## src/rtl/seg7_scan_decoder.sv

```systemverilog
`default_nettype none
// ============================================================================
// seg7_scan_decoder : recovers the 4-digit value shown on a multiplexed
// active-low 7-segment display, as BCD and as binary.      Rev 1.0
// ============================================================================
module seg7_scan_decoder #(
   parameter int unsigned SETTLE_CYCLES  = 16,
   parameter int unsigned TIMEOUT_CYCLES = 100000
) (
   input  logic        clk,
   input  logic        reset,
   input  logic [3:0]  anode_in,
   input  logic [6:0]  seg_in,
   input  logic        err_clr,
   output logic [15:0] digit_value,
   output logic [13:0] score_bin,
   output logic        frame_valid,
   output logic        frame_strobe,
   output logic        digit_error
);
   localparam int unsigned CNT_W = (SETTLE_CYCLES > 2) ? $clog2(SETTLE_CYCLES) : 1;
   localparam int unsigned TMO_W = $clog2(TIMEOUT_CYCLES + 1);
   localparam logic [CNT_W-1:0] C_SETTLE_LAST = CNT_W'(SETTLE_CYCLES - 1);
   localparam logic [TMO_W-1:0] C_TIMEOUT     = TMO_W'(TIMEOUT_CYCLES);
   localparam logic [10:0]      C_IDLE_PINS   = 11'h7FF;

   typedef enum logic [0:0] {SETTLE = 1'b0, HOLD = 1'b1} state_t;

   state_t           state_q, state_d;
   logic [10:0]      sync1_q, sync1_d, sync2_q, sync2_d, prev_q, prev_d;
   logic [CNT_W-1:0] count_q, count_d;
   logic [TMO_W-1:0] tmo_q, tmo_d;
   logic [3:0]       mask_q, mask_d;
   logic [3:0][3:0]  digits_q, digits_d;
   logic [15:0]      digit_value_q, digit_value_d;
   logic [13:0]      score_bin_q, score_bin_d;
   logic             frame_valid_q, frame_valid_d;
   logic             frame_strobe_q, frame_strobe_d;
   logic             err_q, err_d;

   logic             changed, sample, slot_ok, dec_ok;
   logic [1:0]       slot;
   logic [3:0]       dec_val;

   function automatic logic [4:0] decode(input logic [6:0] s);
      logic [4:0] r;
      case (s)
         7'b0000001: r = {1'b1, 4'd0};
         7'b1001111: r = {1'b1, 4'd1};
         7'b0010010: r = {1'b1, 4'd2};
         7'b0000110: r = {1'b1, 4'd3};
         7'b1001100: r = {1'b1, 4'd4};
         7'b0100100: r = {1'b1, 4'd5};
         7'b0100000: r = {1'b1, 4'd6};
         7'b0001111: r = {1'b1, 4'd7};
         7'b0000000: r = {1'b1, 4'd8};
         7'b0000100: r = {1'b1, 4'd9};
         default:    r = 5'd0;
      endcase
      return r;
   endfunction

   function automatic logic [13:0] bcd_to_bin(input logic [15:0] b);
      return 14'(b[15:12]) * 14'd1000 + 14'(b[11:8]) * 14'd100
           + 14'(b[7:4]) * 14'd10 + 14'(b[3:0]);
   endfunction

   assign changed = (sync2_q != prev_q);
   assign {dec_ok, dec_val} = decode(sync2_q[6:0]);

   always_comb begin
      slot    = 2'd0;
      slot_ok = 1'b1;
      case (sync2_q[10:7])
         4'b0111: slot = 2'd3;
         4'b1011: slot = 2'd2;
         4'b1101: slot = 2'd1;
         4'b1110: slot = 2'd0;
         default: slot_ok = 1'b0;
      endcase
   end

   // Stability tracker: one sample per unchanged period of SETTLE_CYCLES.
   always_comb begin
      sync1_d = {anode_in, seg_in};
      sync2_d = sync1_q;
      prev_d  = sync2_q;
      state_d = state_q;
      count_d = count_q;
      sample  = 1'b0;
      if (changed) begin
         state_d = SETTLE;
         count_d = '0;
      end else if (state_q == SETTLE) begin
         if (count_q == C_SETTLE_LAST) begin
            sample  = 1'b1;
            state_d = HOLD;
            count_d = '0;
         end else begin
            count_d = count_q + 1'b1;
         end
      end
   end

   always_comb begin
      mask_d         = mask_q;
      digits_d       = digits_q;
      digit_value_d  = digit_value_q;
      score_bin_d    = score_bin_q;
      frame_valid_d  = frame_valid_q;
      frame_strobe_d = 1'b0;
      err_d          = err_q & ~err_clr;
      tmo_d          = (tmo_q < C_TIMEOUT) ? tmo_q + 1'b1 : tmo_q;
      if (tmo_d == C_TIMEOUT) frame_valid_d = 1'b0;
      if (sample && slot_ok) begin
         if (dec_ok) begin
            digits_d[slot] = dec_val;
            mask_d[slot]   = 1'b1;
            // Completing frame overrides the timeout on the same edge.
            if (&mask_d) begin
               digit_value_d  = digits_d;
               score_bin_d    = bcd_to_bin(digits_d);
               frame_strobe_d = 1'b1;
               frame_valid_d  = 1'b1;
               mask_d         = '0;
               tmo_d          = '0;
            end
         end else begin
            err_d  = 1'b1;
            mask_d = '0;
         end
      end
   end

   always_ff @(posedge clk or posedge reset) begin
      if (reset) begin
         sync1_q        <= C_IDLE_PINS;
         sync2_q        <= C_IDLE_PINS;
         prev_q         <= C_IDLE_PINS;
         state_q        <= SETTLE;
         count_q        <= '0;
         tmo_q          <= '0;
         mask_q         <= '0;
         digits_q       <= '0;
         digit_value_q  <= '0;
         score_bin_q    <= '0;
         frame_valid_q  <= 1'b0;
         frame_strobe_q <= 1'b0;
         err_q          <= 1'b0;
      end else begin
         sync1_q        <= sync1_d;
         sync2_q        <= sync2_d;
         prev_q         <= prev_d;
         state_q        <= state_d;
         count_q        <= count_d;
         tmo_q          <= tmo_d;
         mask_q         <= mask_d;
         digits_q       <= digits_d;
         digit_value_q  <= digit_value_d;
         score_bin_q    <= score_bin_d;
         frame_valid_q  <= frame_valid_d;
         frame_strobe_q <= frame_strobe_d;
         err_q          <= err_d;
      end
   end

   assign digit_value  = digit_value_q;
   assign score_bin    = score_bin_q;
   assign frame_valid  = frame_valid_q;
   assign frame_strobe = frame_strobe_q;
   assign digit_error  = err_q;

endmodule
`default_nettype wire

```

## config.mk

```make
export PLATFORM = asap7
export DESIGN_NAME = seg7_scan_decoder
export DESIGN_NICKNAME = d
export VERILOG_FILES = /design/src/rtl/seg7_scan_decoder.sv
export SDC_FILE = /design/constraint.sdc
export NUM_CORES = 1
export LEC_CHECK = 0
export ABC_AREA = 1
export ABC_CLOCK_PERIOD_IN_PS = 1560
export BUFFER_PORTS_ARGS = -buffer_cell BUFx2_ASAP7_75t_R
export CAP_MARGIN = 10
export CORE_AREA = 1 1 17.6 17.8
export CORNER = TC
export DETAILED_ROUTE_END_ITERATION = 8
export DIE_AREA = 0 0 18.6 18.8
export SLEW_MARGIN = 20
export SYNTH_ARGS = -nofsm -noshare
export SYNTH_HDL_FRONTEND = slang
export SYNTH_SLANG_ARGS = --single-unit
```

## constraint.sdc

```tcl
# times in ps, capacitances in fF
create_clock -name clk -period 1560 [get_ports clk]
set_clock_uncertainty 10 [all_clocks]
set_input_delay 468 -clock clk [delete_from_list [all_inputs] [get_ports clk]]
set_output_delay 468 -clock clk [all_outputs]
set_load 5 [all_outputs]
```

After elaboration in Yosys (flattened, before gate mapping)
Index checks and enable logic that the tools add are counted.
{ "totals": {"ff_bits": 108, "in_bits": 14, "out_inout_bits": 33, "elab_cells": 85} }
{ "classes": {"add_sub_neg": 5, "mul": 3, "order_cmp": 3, "eq_ne": 17, "n_mux": 31, "bitwise": 3, "reduce_logical": 7} }
{ "ops": {"columns": ["cell", "n"], "rows": [
  ["17-bit 2-to-1 mux", 4],
  ["5-bit case mux with 10 select lines", 1],
  ["4-bit 2-to-1 mux", 6],
  ["17-bit by 1-bit adder with 17-bit output, second input constant", 1],
  ["17-bit == test, second input constant", 1],
  ["17-bit less-than comparator, second input constant", 1],
  ["16-bit bitwise mux", 1],
  ["4-bit == test, second input constant", 4],
  ["1-bit 2-to-1 mux", 16],
  ["14-bit by 11-bit adder with 14-bit output", 1],
  ["14-bit by 4-bit adder with 14-bit output", 1],
  ["14-bit by 8-bit adder with 14-bit output", 1],
  ["7-bit by 3-bit == test with 1-bit output, second input constant", 2],
  ["7-bit by 6-bit == test with 1-bit output, second input constant", 2],
  ["7-bit == test, second input constant", 2],
  ["4-bit by 7-bit multiplier with 11-bit output, second input constant", 1],
  ["11-bit inequality test", 1],
  ["4-bit by 5-bit multiplier with 9-bit output, second input constant", 1],
  ["4-bit demux with 2-bit select", 1],
  ["7-bit by 1-bit == test with 1-bit output, second input constant", 1],
  ["7-bit by 4-bit == test with 1-bit output, second input constant", 1],
  ["7-bit by 5-bit == test with 1-bit output, second input constant", 1],
  ["7-bit zero test", 1],
  ["4-bit by 3-bit multiplier with 7-bit output, second input constant", 1],
  ["15 further kinds", 16]
]} }

Depth between registers and ports, before layout
Gate-level depths: netlist of run 1.
{ "depth": {"depth_word": 11, "ltp_mapped": 29} }

Worst setup path after synthesis of run 1
Ideal clock, no wire load.
{ "synth_path": {"path_kind": "flip-flop to flip-flop", "startpoint": "reg sync2_q[0] (netlist: prev_d[0])", "endpoint": "reg score_bin_q[13] (netlist: score_bin[13])", "arrival_ps": 646.4, "setup_slack_ps": 876.8, "stages_incl_launch_ff": 27, "synth_period_minus_slack_ps": 683.2, "cell_sequence": "DFFASRHQNx1 > AND2x2 > NAND2x1 > NOR2x1 > NOR2x1 > NAND3x1 > AO21x1 > NAND2x1 > NOR2x1 > AO21x1 > INVx1 > OA21x2 > FAx1 > XNOR2x2 > AND3x1 > INVx1 > AND2x2 > NAND2x1 > OAI21x1 > AND2x2 > INVx1 > AOI21x1 > OAI21x1 > OAI21x1 > AOI21x1 > NOR2x1 > OAI21x1"} }
{ "synth_between": {"elab_chain_len": 7} }
{ "synth_rtl": {"columns": ["item", "line_no", "rtl"], "rows": [
  ["from (decl)", "30", "logic [10:0] sync1_q, sync1_d, sync2_q, sync2_d, prev_q, prev_d;"],
  ["from (signal assigned)", "152", "sync2_q <= sync2_d;"],
  ["7-bit by 3-bit == test with 1-bit output (tied with other cells)", "47", "case (s)"],
  ["5-bit case mux with 10 select lines", "47", null],
  ["16-bit bitwise mux", "117", "digits_d[slot] = dec_val;"],
  ["4-bit by 7-bit multiplier with 11-bit output / 4-bit by 5-bit multiplier with 9-bit output (equally long branches)", "64", "return 14'(b[15:12]) * 14'd1000 + 14'(b[11:8]) * 14'd100"],
  ["14-bit by 11-bit adder with 14-bit output", "64", null],
  ["14-bit by 8-bit adder with 14-bit output", "65", "+ 14'(b[7:4]) * 14'd10 + 14'(b[3:0]);"],
  ["14-bit by 4-bit adder with 14-bit output", "65", null],
  ["to (signal assigned)", "160", "score_bin_q <= score_bin_d;"],
  ["to (decl)", "36", "logic [13:0] score_bin_q, score_bin_d;"]
]} }
Several ways; a longest one is shown, not always the timed one.
A chain may end at the register's enable or synchronous reset.

Worst setup path after layout of run 1
{ "layout_path": {"startpoint": "reg sync2_q[6] (netlist: prev_d[6])", "endpoint": "reg score_bin_q[13] (netlist: score_bin[13])"} }
Same word-level chain as after synthesis.

==> results of run 1 <==
-- area by class of cell --
cell class | instances | share of cell area [%]
Inverter | 140 | 5.65
Clock inverter | 4 | 0.281
Clock buffer | 11 | 1.02
Tie cell | 107 | 4.09
Tap cell | 122 | 3.11
Multi-Input combinational cell | 500 | 47.3
Sequential cell | 107 | 35.5
Timing Repair Buffer | 48 | 3.09
-- critical path: stages (launching register included) --
cell and delay, ps:
DFFASRHQNx1 100, NAND3x2 52, INVx3 20, AND3x1 27
INVx1 21, AO21x1 30, INVx1 21, XOR2x2 41
NOR2x1 11, AO21x1 29, INVx1 11, OA21x2 24
FAx1 59, XNOR2x2 39, AND3x1 27, INVx1 12
AND2x2 26, NAND2x1 18, OAI21x1 19, AND2x2 26
INVx1 10, AOI21x1 13, OAI21x1 20, OAI21x1 13
AOI21x1 15, NOR2x1 13, OAI21x1 13
-- cell usage in the layout, fill, tap and decap left out, drive strengths merged --
cell / synthesis / layout
NOR3: 8 / 8
OA21: 11 / 11
BUF: 22 / 59
AOI211: 1 / 1
NOR2: 120 / 120
XOR2: 36 / 36
AOI22: 1 / 1
OR3: 11 / 11
AO32: 2 / 2
AND3: 23 / 23
OAI21: 45 / 45
OR5: 4 / 4
OAI22: 2 / 2
INV: 140 / 144
OA211: 2 / 2
TIEHI: 1 / 107
AOI21: 42 / 42
AND2: 29 / 29
AO21: 63 / 63
AO22: 2 / 2
NAND3: 13 / 13
OR2: 1 / 1
NAND2: 57 / 57
FA: 8 / 8
XNOR2: 13 / 13
DFFASRHQN: 107 / 107
AND5: 2 / 2
OR4: 4 / 4
-- metrics by stage --
stage / utilization (%) / hold slack (ps) / setup slack (ps)
after detailed placement: 41.5 / 37.0 / 819
final: 42.0 / 30.5 / 813
after global placement: 41.5 / 37.0 / 830
after global routing: 42.0 / 32.8 / 772
after floorplan: - / 36.6 / 619
after CTS: 42.0 / 31.7 / 811
-- sequential cells by signal, indices dropped and copies added (netlist names) --
register	count
prev_q	11
mask_q	4
frame_valid	1
digit_error	1
tmo_q	17
state_q	1
frame_strobe	1
digit_value	16
prev_d	11
digits_q	16
sync1_q	11
count_q	4
score_bin	13
-- layer usage --
metal  share of wire, %  vias up  routed length (µm)  track usage [%]
M1                    -     2570                   -                -
M2                   42     3512                 721             15.0
M3                   50      195                 867             13.1
M4                  5.9       27                 101             1.65
M5                  1.7        0                  29             1.08
M6                    0        0                   0                0
M7                    0        -                   0                0
-- how the worst max path moves through the flow --
stage | end | start | slack [ps]
after floorplan | prev_d[0] | reset | 619
after detailed placement | score_bin[13] | prev_d[2] | 819
after global routing | score_bin[13] | prev_d[6] | 772
after CTS | score_bin[13] | prev_d[6] | 811
after global placement | score_bin[13] | prev_d[2] | 830
final | score_bin[13] | prev_d[6] | 813
-- power breakdown --
part           internal (µW)  leakage [µW]  switching (µW)  total, µW
Combinational           4.27        0.0700            9.03       13.4
Sequential              51.4        0.0165            1.41       52.8
Clock                   14.5       0.00174            26.4       40.8
Total                   70.1        0.0883            36.8        107
-- cell families (layout without fill, tap and decap cells) --
kind of cell / after synthesis / in the layout
buf+inv: 162 / 203
flops: 107 / 107
xor+xnor: 49 / 49
other cells: 1 / 107
compound gates: 171 / 171
fa+ha+maj: 8 / 8
simple gates: 272 / 272
==> impl_results.md, run 1 <==
* Share of cells above drive strength 1 at between 10% and 20%
* Routed len/inst at ~1.7 µm
* Vias in the first global route at slightly below 6k
* Clk buf depth at 2
* Worst reg2reg setup slack at about 810 ps
* Full die area at between 300 and 400 µm²
* Hold Startpoint: sync1_q[2]
* Area of the multi-input gates at roughly 54 µm²
* Chip height at 18.8 µm
* Hold Crit Depth at 1
* Initial core utilization at between 30% and 40%
* CP endpoint kind: register
* Max Clk Rate at around 1.3 GHz
* Sum Neg Setup Slack at 0 ps
* Cts bufs inserted at 9
* Worst hold-check path type: reg -> reg
* Flops & latches, synth at around 110
* Worst-Skew Late Latency at 68 ps
* Worst VDD drop at approximately 450 µV
* Endpoints failing hold at 0
* Xor and xnor area share after synthesis at 7.66%
* Worst path required time at about 1600 ps
* Worst setup path class: reg -> reg
* DRT antenna net count at 0
* Sequential share of the synthesized area at between 30% and 40%
* Largest family of logic cells by synthesized area: simple AND/OR/NAND/NOR gates
* Final nets at ~940
* Count leader, synth: INVx1
* Ys flop type: DFFASRHQNx1
* Crit path time final at around 750 ps
* Synth-to-layout area growth at 10.8%
* Synth area leader: DFFASRHQNx1
* Mapped Area at ~100 µm²
* Post-DP Area at ~110 µm²
* Root Buffer: BUFx4
* Io pins at 47
* DRT Wirelength at around 1.7 mm
* Synth top area share at about two fifths
* Max cap viols at 0
* Reg clk slew, reported paths at 32 ps
* TritonCTS clock tree: done
* RePlAce Congestion at 0.545
* Hold endpoint: prev_d[2]
* Pin count of the biggest net entering global routing at 63
* Detailed placement HPWL at 1.37 mm
* Placed cells at around 1.0k
* FILL cells at 1403
* Ant. Diodes at 0
* Mapped Cells at 770
* Simple-gate portion of the synthesized area at 25.6%
* Post-synth top cells: INVx1, NOR2x1, DFFASRHQNx1
* Drt initial violations at 136
* Port bufs at 46
* Fin. max-slew vios at 0
* # clock sinks at between 100 and 150
* Seq. cell area at 40.6 µm²
* TritonRoute pass-1 iters at 3
* Final Setup Violations at 0
* Distinct cells, synth at slightly above 40
* Drt via density at 6.07
* Finished Layout Cells at 1039
* FFs w/ async S/R, synth at 100%
* Fin area at between 100 and 150 µm²
* Post-CTS sizing at 0
* Post-synthesis adder-cell area fraction at roughly 1.6%
* Reg2reg end: score_bin[13]
* Compound-Gate Fraction of Synth Area at ~18%
* Outcome: complete, no violations
* Total gr overflow at 0
* # rows at 61
* Synth area leaders: DFFASRHQNx1, NOR2x1, XOR2x2, INVx1, AO21x1
* Core Area at between 200 and 300 µm²
* First-pass GRT wire length at 2.87 mm
* Hold Buf Count CTS at 0
* Global-route total usage across every layer at between 6 and 7%
* Critical Path Fanout Max at 6
* Max-Slew Margin vs Limit at between 30% and 40%
* Die W at around 19 µm
* Post-CTS setup buffer count at 0
* CP arrival at between 700 and 800 ps
* PwrDens at about 940 mW/mm²
* Post-route clock period utilization at 47.9%
* # H-tree levels at 3
* Worst R2R Start: prev_d[6]
* PnR Total Power at between 100 and 150 µW
* DR vias at approximately 6.3k
* RSZ-0062 raised after global routing: false
* Worst R2R Path Depth at 26
* Ys Warns at 1
* Lkg Pwr at between 0.08 and 0.09 µW
* Startpoint Class: register
* Worst-margin pin slew at 204 ps
* Syn avg cell area at ~0.13 µm²
* Drt drc at 0
(Power assumes the default switching activity.)
==> inputs of run 2 (changes only) <==
ABC_CLOCK_PERIOD_IN_PS = 740   (was 1560)
clock period = 740 ps   (was 1560 ps; I/O delays follow)
==> impl_results.md, run 2 (synthesis gave the netlist of run 1 again) <==
* Outcome: complete, no violations
* Worst setup path class: reg -> reg
* M4 wire length at 96 µm (-5.0%)
* Max-Slew Margin vs Limit at 57.0% (+21 points)
* Share of cells above drive strength 1 at 21.8% (+2.2 points)
* Final nets at 960 (+2.7%)
* Finished Layout Cells at 1064 (+2.4%)
* Cts bufs inserted at 9 (unchanged)
* Full die area at 350 µm² (unchanged)
* Crit-path max cell delay at 97 ps (-2 ps)
* # rows at 61 (unchanged)
* Worst-margin pin slew at 137 ps (-66.4 ps)
* Chip height at 18.8 µm (unchanged)
* Worst path required time at 778 ps (-818 ps)
* RSZ-0062 raised after global routing: false
* DRT antenna net count at 0 (unchanged)
* Gate power share at 14.1% (+1.6 points)
* Largest Register: tmo_q
* WP buf/inv at 3 (-3)
* TritonCTS clock tree: done
* Final Setup Violations at 0 (unchanged)
* FILL cells at 1424 (+1.5%)
* Commonest non-fill, non-tap cells in the layout: INVx1, NOR2x1, DFFASRHQNx1, TIEHIx1, AO21x1
* PwrDens at 1940 mW/mm² (+110%)
* Core Area at 272 µm² (unchanged)
* Ant. Diodes at 0 (unchanged)
* Switching Fraction at 35.0% (+0.56 points)
* Crit path time final at 704 ps (-42.4 ps)
* Post-route clock period utilization at 95.2% (+47 points)
* Drt initial violations at 80 (-41%)
* Routed len/inst at 1.62 µm (-1.8%)
* M3 wire length at 891 µm (+2.8%)
* Lkg Pwr at 0.0934 µW (+5.7%)
* Root Buffer: BUFx4
* WL M2 at 721 µm (unchanged)
* TritonRoute pass-1 iters at 3 (unchanged)
* Switch Pwr at 79.7 µW (+120%)
* Worst hold-check path type: reg -> reg
* Synth-to-layout area growth at 14.0%
* Global-route total usage across every layer at 6.32% (+0.019 points)
* Reg clk slew, reported paths at 33 ps (about the same)
* Endpoints failing hold at 0 (unchanged)
* CP endpoint kind: register
* Sequential Power Share at 48.4% (-1.0 points)
* Clock share of power at 37.5% (-0.6 points)
* Worst VDD drop at 986 µV (+120%)
* First-pass GRT wire length at 2.89 mm (+0.66%)
* Most Frequent Cell on Critical Path: NOR2x1
* Int Pwr at 148 µW (+110%)
* Max Clk Rate at 1.42 GHz (+6.0%)
* CP arrival at 743 ps (-40 ps)
* Drt via density at 6.05 (-0.32%)
* Worst reg2reg setup slack at 36 ps (-778 ps)
* # H-tree levels at 3 (unchanged)
* Startpoint Class: register
* Drt drc at 0 (unchanged)
* Max reg flops at 17 (unchanged)
* RePlAce Congestion at 0.532 (-2.5%)
* Worst-Skew Late Latency at 69 ps (about the same)
* Vias in the first global route at 6128 (+3.6%)
* Placed cells at 1040 (+1.6%)
* Initial core utilization at 37.9% (unchanged)
* Total gr overflow at 0 (unchanged)
* Max cap viols at 0 (unchanged)
* Fin. max-slew vios at 0 (unchanged)
* Worst hold margin at 34.4 ps (+3.83 ps)
* DR vias at 6435 (+2.1%)
* Io pins at 47 (unchanged)
* DRT Wirelength at 1.73 mm (+0.52%)
* Critical Path Fanout Max at 7 (+1)
* Most common cell after layout, fill and taps aside: INVx1
* Clk buf depth at 2 (unchanged)
* # clock sinks at 107 (unchanged)
* Sum Neg Setup Slack at 0 ps (unchanged)
* Port bufs at 46 (unchanged)
* Cell family with most CP delay: simple AND/OR/NAND/NOR gates
* Pin count of the biggest net entering global routing at 68 (+7.9%)
* Slowest CP cell: DFFASRHQNx1
* Detailed placement HPWL at 1.41 mm (+2.7%)
* Die W at 18.6 µm (unchanged)
[run 2: cell count changes in the layout (fill, tap and decap cells not counted), sizes merged]
cell / change
BUF: +25
CKINVDC: +2
INV: -2
[run 2: routing by layer]
layer  track usage [%]  vias to the layer above  share of wire (%)
M3                13.4                      180                 52
M1                   -                     2621                  -
M6                   0                        0                  0
M4                1.67                       26                5.6
M5               0.931                        0                1.1
M2                14.8                     3608                 42
M7                   0                        -                  0
[run 2: cell type report]
type / count / area, µm² / share of cell area (%)
Clock inverter: 4 / 0.831 / 0.706
Tap cell: 122 / 3.56 / 3.02
Tie cell: 107 / 4.68 / 3.98
Multi-Input combinational cell: 500 / 54.1 / 46.0
Inverter: 140 / 6.47 / 5.50
Clock buffer: 11 / 1.06 / 0.905
Timing Repair Buffer: 73 / 6.42 / 5.45
Sequential cell: 107 / 40.6 / 34.5
[run 2: path summary, 6_finish.rpt]
check / end / cells after the start / start
max: score_bin[13] / 27 / prev_d[3]
min: prev_d[1] / 1 / sync1_q[1]
max reg2reg: score_bin[13] / 27 / prev_d[3]
min reg2reg: prev_d[1] / 1 / sync1_q[1]
max in group asynchronous: tmo_q[6] / 4 / reset
min in group asynchronous: sync1_q[8] / 2 / reset
[run 2: repair_timing]
item | 4_1_cts | 5_1_grt
hold buffers | 0 | 0
setup buffers | 0 | 7
resized for setup | 0 | 1
endpoints found under the setup margin | 0 | 3
[run 2: stage by stage]
stage | total power (µW) | worst slack [ps] | area [µm²] | utilization [%]
floorplan | 141 | 45.0 | 108 | -
global placement | 144 | 38.3 | 114 | 42.0
detailed placement | 144 | 29.3 | 114 | 42.0
CTS | 229 | 21.6 | 116 | 42.7
global route | 237 | 1.18 | 118 | 43.2
finish | 228 | 35.6 | 118 | 43.2
[run 2: power by group through the flow]
| stage | Combinational, µW | Clock [µW] | Sequential (µW) |
|---|---|---|---|
| final | 32.2 | 85.4 | 110 |
| after detailed placement | 29.6 | 0 | 115 |
| after global routing | 34.3 | 92.7 | 110 |
| after floorplan | 27.2 | 0 | 113 |
| after global placement | 29.4 | 0 | 115 |
| after CTS | 29.6 | 88.3 | 111 |
==> inputs of run 3 (changes only) <==
ABC_AREA = 0   (was 1)
CORE_AREA = 1 1 17.3 17.5   (was 1 1 17.6 17.8)
DIE_AREA = 0 0 18.3 18.5   (was 0 0 18.6 18.8)
==> impl_results.md, run 3 <==
* DRT antenna net count at 0 (unchanged)
* Post-synth top cells: DFFASRHQNx1, INVx1, AO21x1
* Largest Register: tmo_q
* Initial core utilization at 37.7% (-0.26 points)
* Worst reg2reg setup slack at 26 ps (-10 ps)
* Max reg flops at 17 (unchanged)
* RePlAce Congestion at 0.561 (+5.6%)
* PwrDens at 2260 mW/mm² (+17%)
* Final Setup Violations at 0 (unchanged)
* Synth area leader: DFFASRHQNx1
* Reg2reg end: score_bin[13]
* Worst-Skew Late Latency at 69 ps (about the same)
* Worst setup path class: reg -> reg
* Worst hold-check path type: reg -> reg
* Io pins at 47 (unchanged)
* Max cap viols at 0 (unchanged)
* Share of cells above drive strength 1 at 34.8% (+13 points)
* Full die area at 339 µm² (-3.2%)
* Synth top area share at 40.9% (+1.6 points)
* Placed cells at 954 (-8.3%)
* Syn avg cell area at 0.143 µm² (+6.9%)
* Max Clk Rate at 1.40 GHz (-1.4%)
* Routed len/inst at 1.85 µm (+14%)
* Drt drc at 0 (unchanged)
* M4 wire length at 90 µm (-6.3%)
* CP arrival at 757 ps (+15 ps)
* Startpoint Class: register
* Port bufs at 46 (unchanged)
* WL M2 at 783 µm (+8.6%)
* Worst R2R Start: prev_d[7]
* Hold Crit Depth at 1 (unchanged)
* M3 wire length at 911 µm (+2.2%)
* Worst VDD drop at 1260 µV (+28%)
* Worst path required time at 783 ps (+5 ps)
* First-pass GRT wire length at 2.95 mm (+1.9%)
* Synth-to-layout area growth at 13.8%
* Area of the multi-input gates at 51.6 µm² (-4.5%)
* Die W at 18.3 µm (-1.6%)
* Ant. Diodes at 0 (unchanged)
* Drt initial violations at 120 (+50%)
* Mapped Area at 99.2 µm² (-3.9%)
* Hold endpoint: prev_d[4]
* Finished Layout Cells at 979 (-8.0%)
* # rows at 60 (-1.6%)
* DR vias at 6402 (-0.51%)
* Crit path time final at 714 ps (+9.72 ps)
* # clock sinks at 107 (unchanged)
* Fin. max-slew vios at 0 (unchanged)
* Hold Startpoint: sync1_q[4]
* # H-tree levels at 3 (unchanged)
* Final core utilization at 42.9% (-0.37 points)
* Outcome: complete, no violations
* Drt via density at 6.54 (+8.1%)
* Pin count of the biggest net entering global routing at 40 (-41%)
* Distinct cells, synth at 46 (+12%)
* Critical Path Fanout Max at 7 (unchanged)
* Post-route clock period utilization at 96.5% (+1.3 points)
* FILL cells at 1384 (-2.8%)
* Core Area at 263 µm² (-3.2%)
* TritonCTS clock tree: done
* TritonRoute pass-1 iters at 3 (unchanged)
* Total gr overflow at 0 (unchanged)
* Global-route total usage across every layer at 6.60% (+0.28 points)
* Detailed placement HPWL at 1.37 mm (-2.7%)
* Max-Slew Margin vs Limit at 53.2% (-3.8 points)
* Flops & latches, synth at 107 (unchanged)
* Sequential share of the synthesized area at 40.9% (+1.6 points)
* Reg clk slew, reported paths at 32 ps (-2 ps)
* Final nets at 877 (-8.6%)
* Mapped Cells at 692 (-10%)
* Commonest non-fill, non-tap cells in the layout: DFFASRHQNx1, TIEHIx1, INVx1
* Vias in the first global route at 5794 (-5.5%)
* Ys flop type: DFFASRHQNx1
* Endpoints failing hold at 0 (unchanged)
* CP endpoint kind: register
* Clk buf depth at 2 (unchanged)
* Synth area leaders: DFFASRHQNx1, XNOR2x2, AO21x1, OA21x2, AND2x2
* Count leader, synth: DFFASRHQNx1
* FFs w/ async S/R, synth at 100% (unchanged)
* Worst-margin pin slew at 150 ps (+12.1 ps)
* Cts bufs inserted at 9 (unchanged)
* Worst R2R Path Depth at 20 (-26%)
* Worst setup path startpoint: prev_d[7]
* Hold Buf Count CTS at 0 (unchanged)
* Ys Warns at 1 (unchanged)
* DRT Wirelength at 1.81 mm (+4.7%)
* Chip height at 18.5 µm (-1.6%)
* Root Buffer: BUFx4
* Seq. cell area at 40.6 µm² (unchanged)
* Lkg Pwr at 0.0913 µW (-2.2%)
-- run 3: changes by cell type after synthesis, sizes merged, moves of 14 or more --
cell / delta
AOI21: -33
INV: -54
OAI21: -36
OR3: +23
NOR2: -92
XOR2: -19
OR2: +14
AND2: +17
XNOR2: +23
OA21: +30
-- run 3: report_power, final --
part           total (µW)  switching (µW)  leakage [µW]  internal (µW)
Sequential            110            1.60        0.0165            108
Clock                99.5            58.7       0.00236           40.8
Combinational        45.3            25.9        0.0724           19.3
Total                 255            86.2        0.0913            168
-- run 3: kinds of logic (layout without fill, tap and decap cells) --
| logic type | Yosys count | after routing | synth area share (%) |
|---|---|---|---|
| AND/OR/NAND/NOR | 241 | 241 | 22.4 |
| AO/OA/AOI/OAI | 157 | 157 | 18.5 |
| buffers and inverters | 118 | 179 | 7.01 |
| flip-flops | 107 | 107 | 40.9 |
| XOR/XNOR | 53 | 53 | 8.61 |
| adder cells (fa/ha/maj) | 15 | 15 | 2.57 |
| other | 1 | 107 | 0.0441 |
-- run 3: routing by layer --
metal  part of all wire [%]  vias to the layer above  track usage (%)
M5                      1.3                        0             1.13
M4                      5.0                       30             1.57
M2                       43                     3650             16.1
M6                        0                        0                0
M3                       50                      206             13.4
M1                        -                     2516                -
M7                        0                        -                0
-- run 3: how the worst max path moves through the flow --
stage | end | slack [ps] | cells after the start
after floorplan | score_bin[13] | 21 | 19
after global placement | score_bin[13] | 32 | 19
after detailed placement | score_bin[13] | 25 | 19
after CTS | score_bin[13] | 18 | 19
after global routing | score_bin[13] | -0.003 | 19
final | score_bin[13] | 26 | 20
-- run 3: repair_timing --
item	4_1_cts	5_1_grt
resized for setup	0	1
setup buffers	0	10
setup endpoints to repair	0	2
-- run 3: per-stage QoR --
| stage | total power (µW) | worst slack, ps | TNS [ps] | area (µm²) | hold slack, ps |
|---|---|---|---|---|---|
| after global placement | 157 | 32.0 | 0 | 110 | 36.8 |
| after CTS | 255 | 18.2 | 0 | 112 | 32.5 |
| after floorplan | 152 | 21.0 | 0 | 104 | 36.6 |
| after detailed placement | 157 | 24.9 | 0 | 110 | 36.9 |
| after global routing | 265 | -0.00261 | -0.00261 | 113 | 35.2 |
| final | 255 | 25.9 | 0 | 113 | 33.3 |
-- run 3: layout make-up --
type / instances / share of cell area, %
well taps: 120 / 3.10
inverters: 86 / 3.62
clock inverters: 3 / 0.491
flip-flops and latches: 107 / 35.9
multi-input cells: 466 / 45.8
repair buffers: 78 / 5.61
tie cells: 107 / 4.15
clock buffers: 12 / 1.33
-- run 3: worst max-delay path, cell delays in order, from the launching register on --
cell	delay, ps
DFFASRHQNx1	89
OR2x2	38
OR3x2	49
BUFx3	29
NAND2x1	15
NAND2x1	20
MAJx2	32
OR3x1	29
INVx1	17
AO21x1	26
FAx1	58
XNOR2x2	45
XOR2x2	36
AO32x1	33
MAJx2	29
INVx1	7
OA31x2	30
OR5x1	48
AO31x2	24
XNOR2x1	11
AO21x2	22
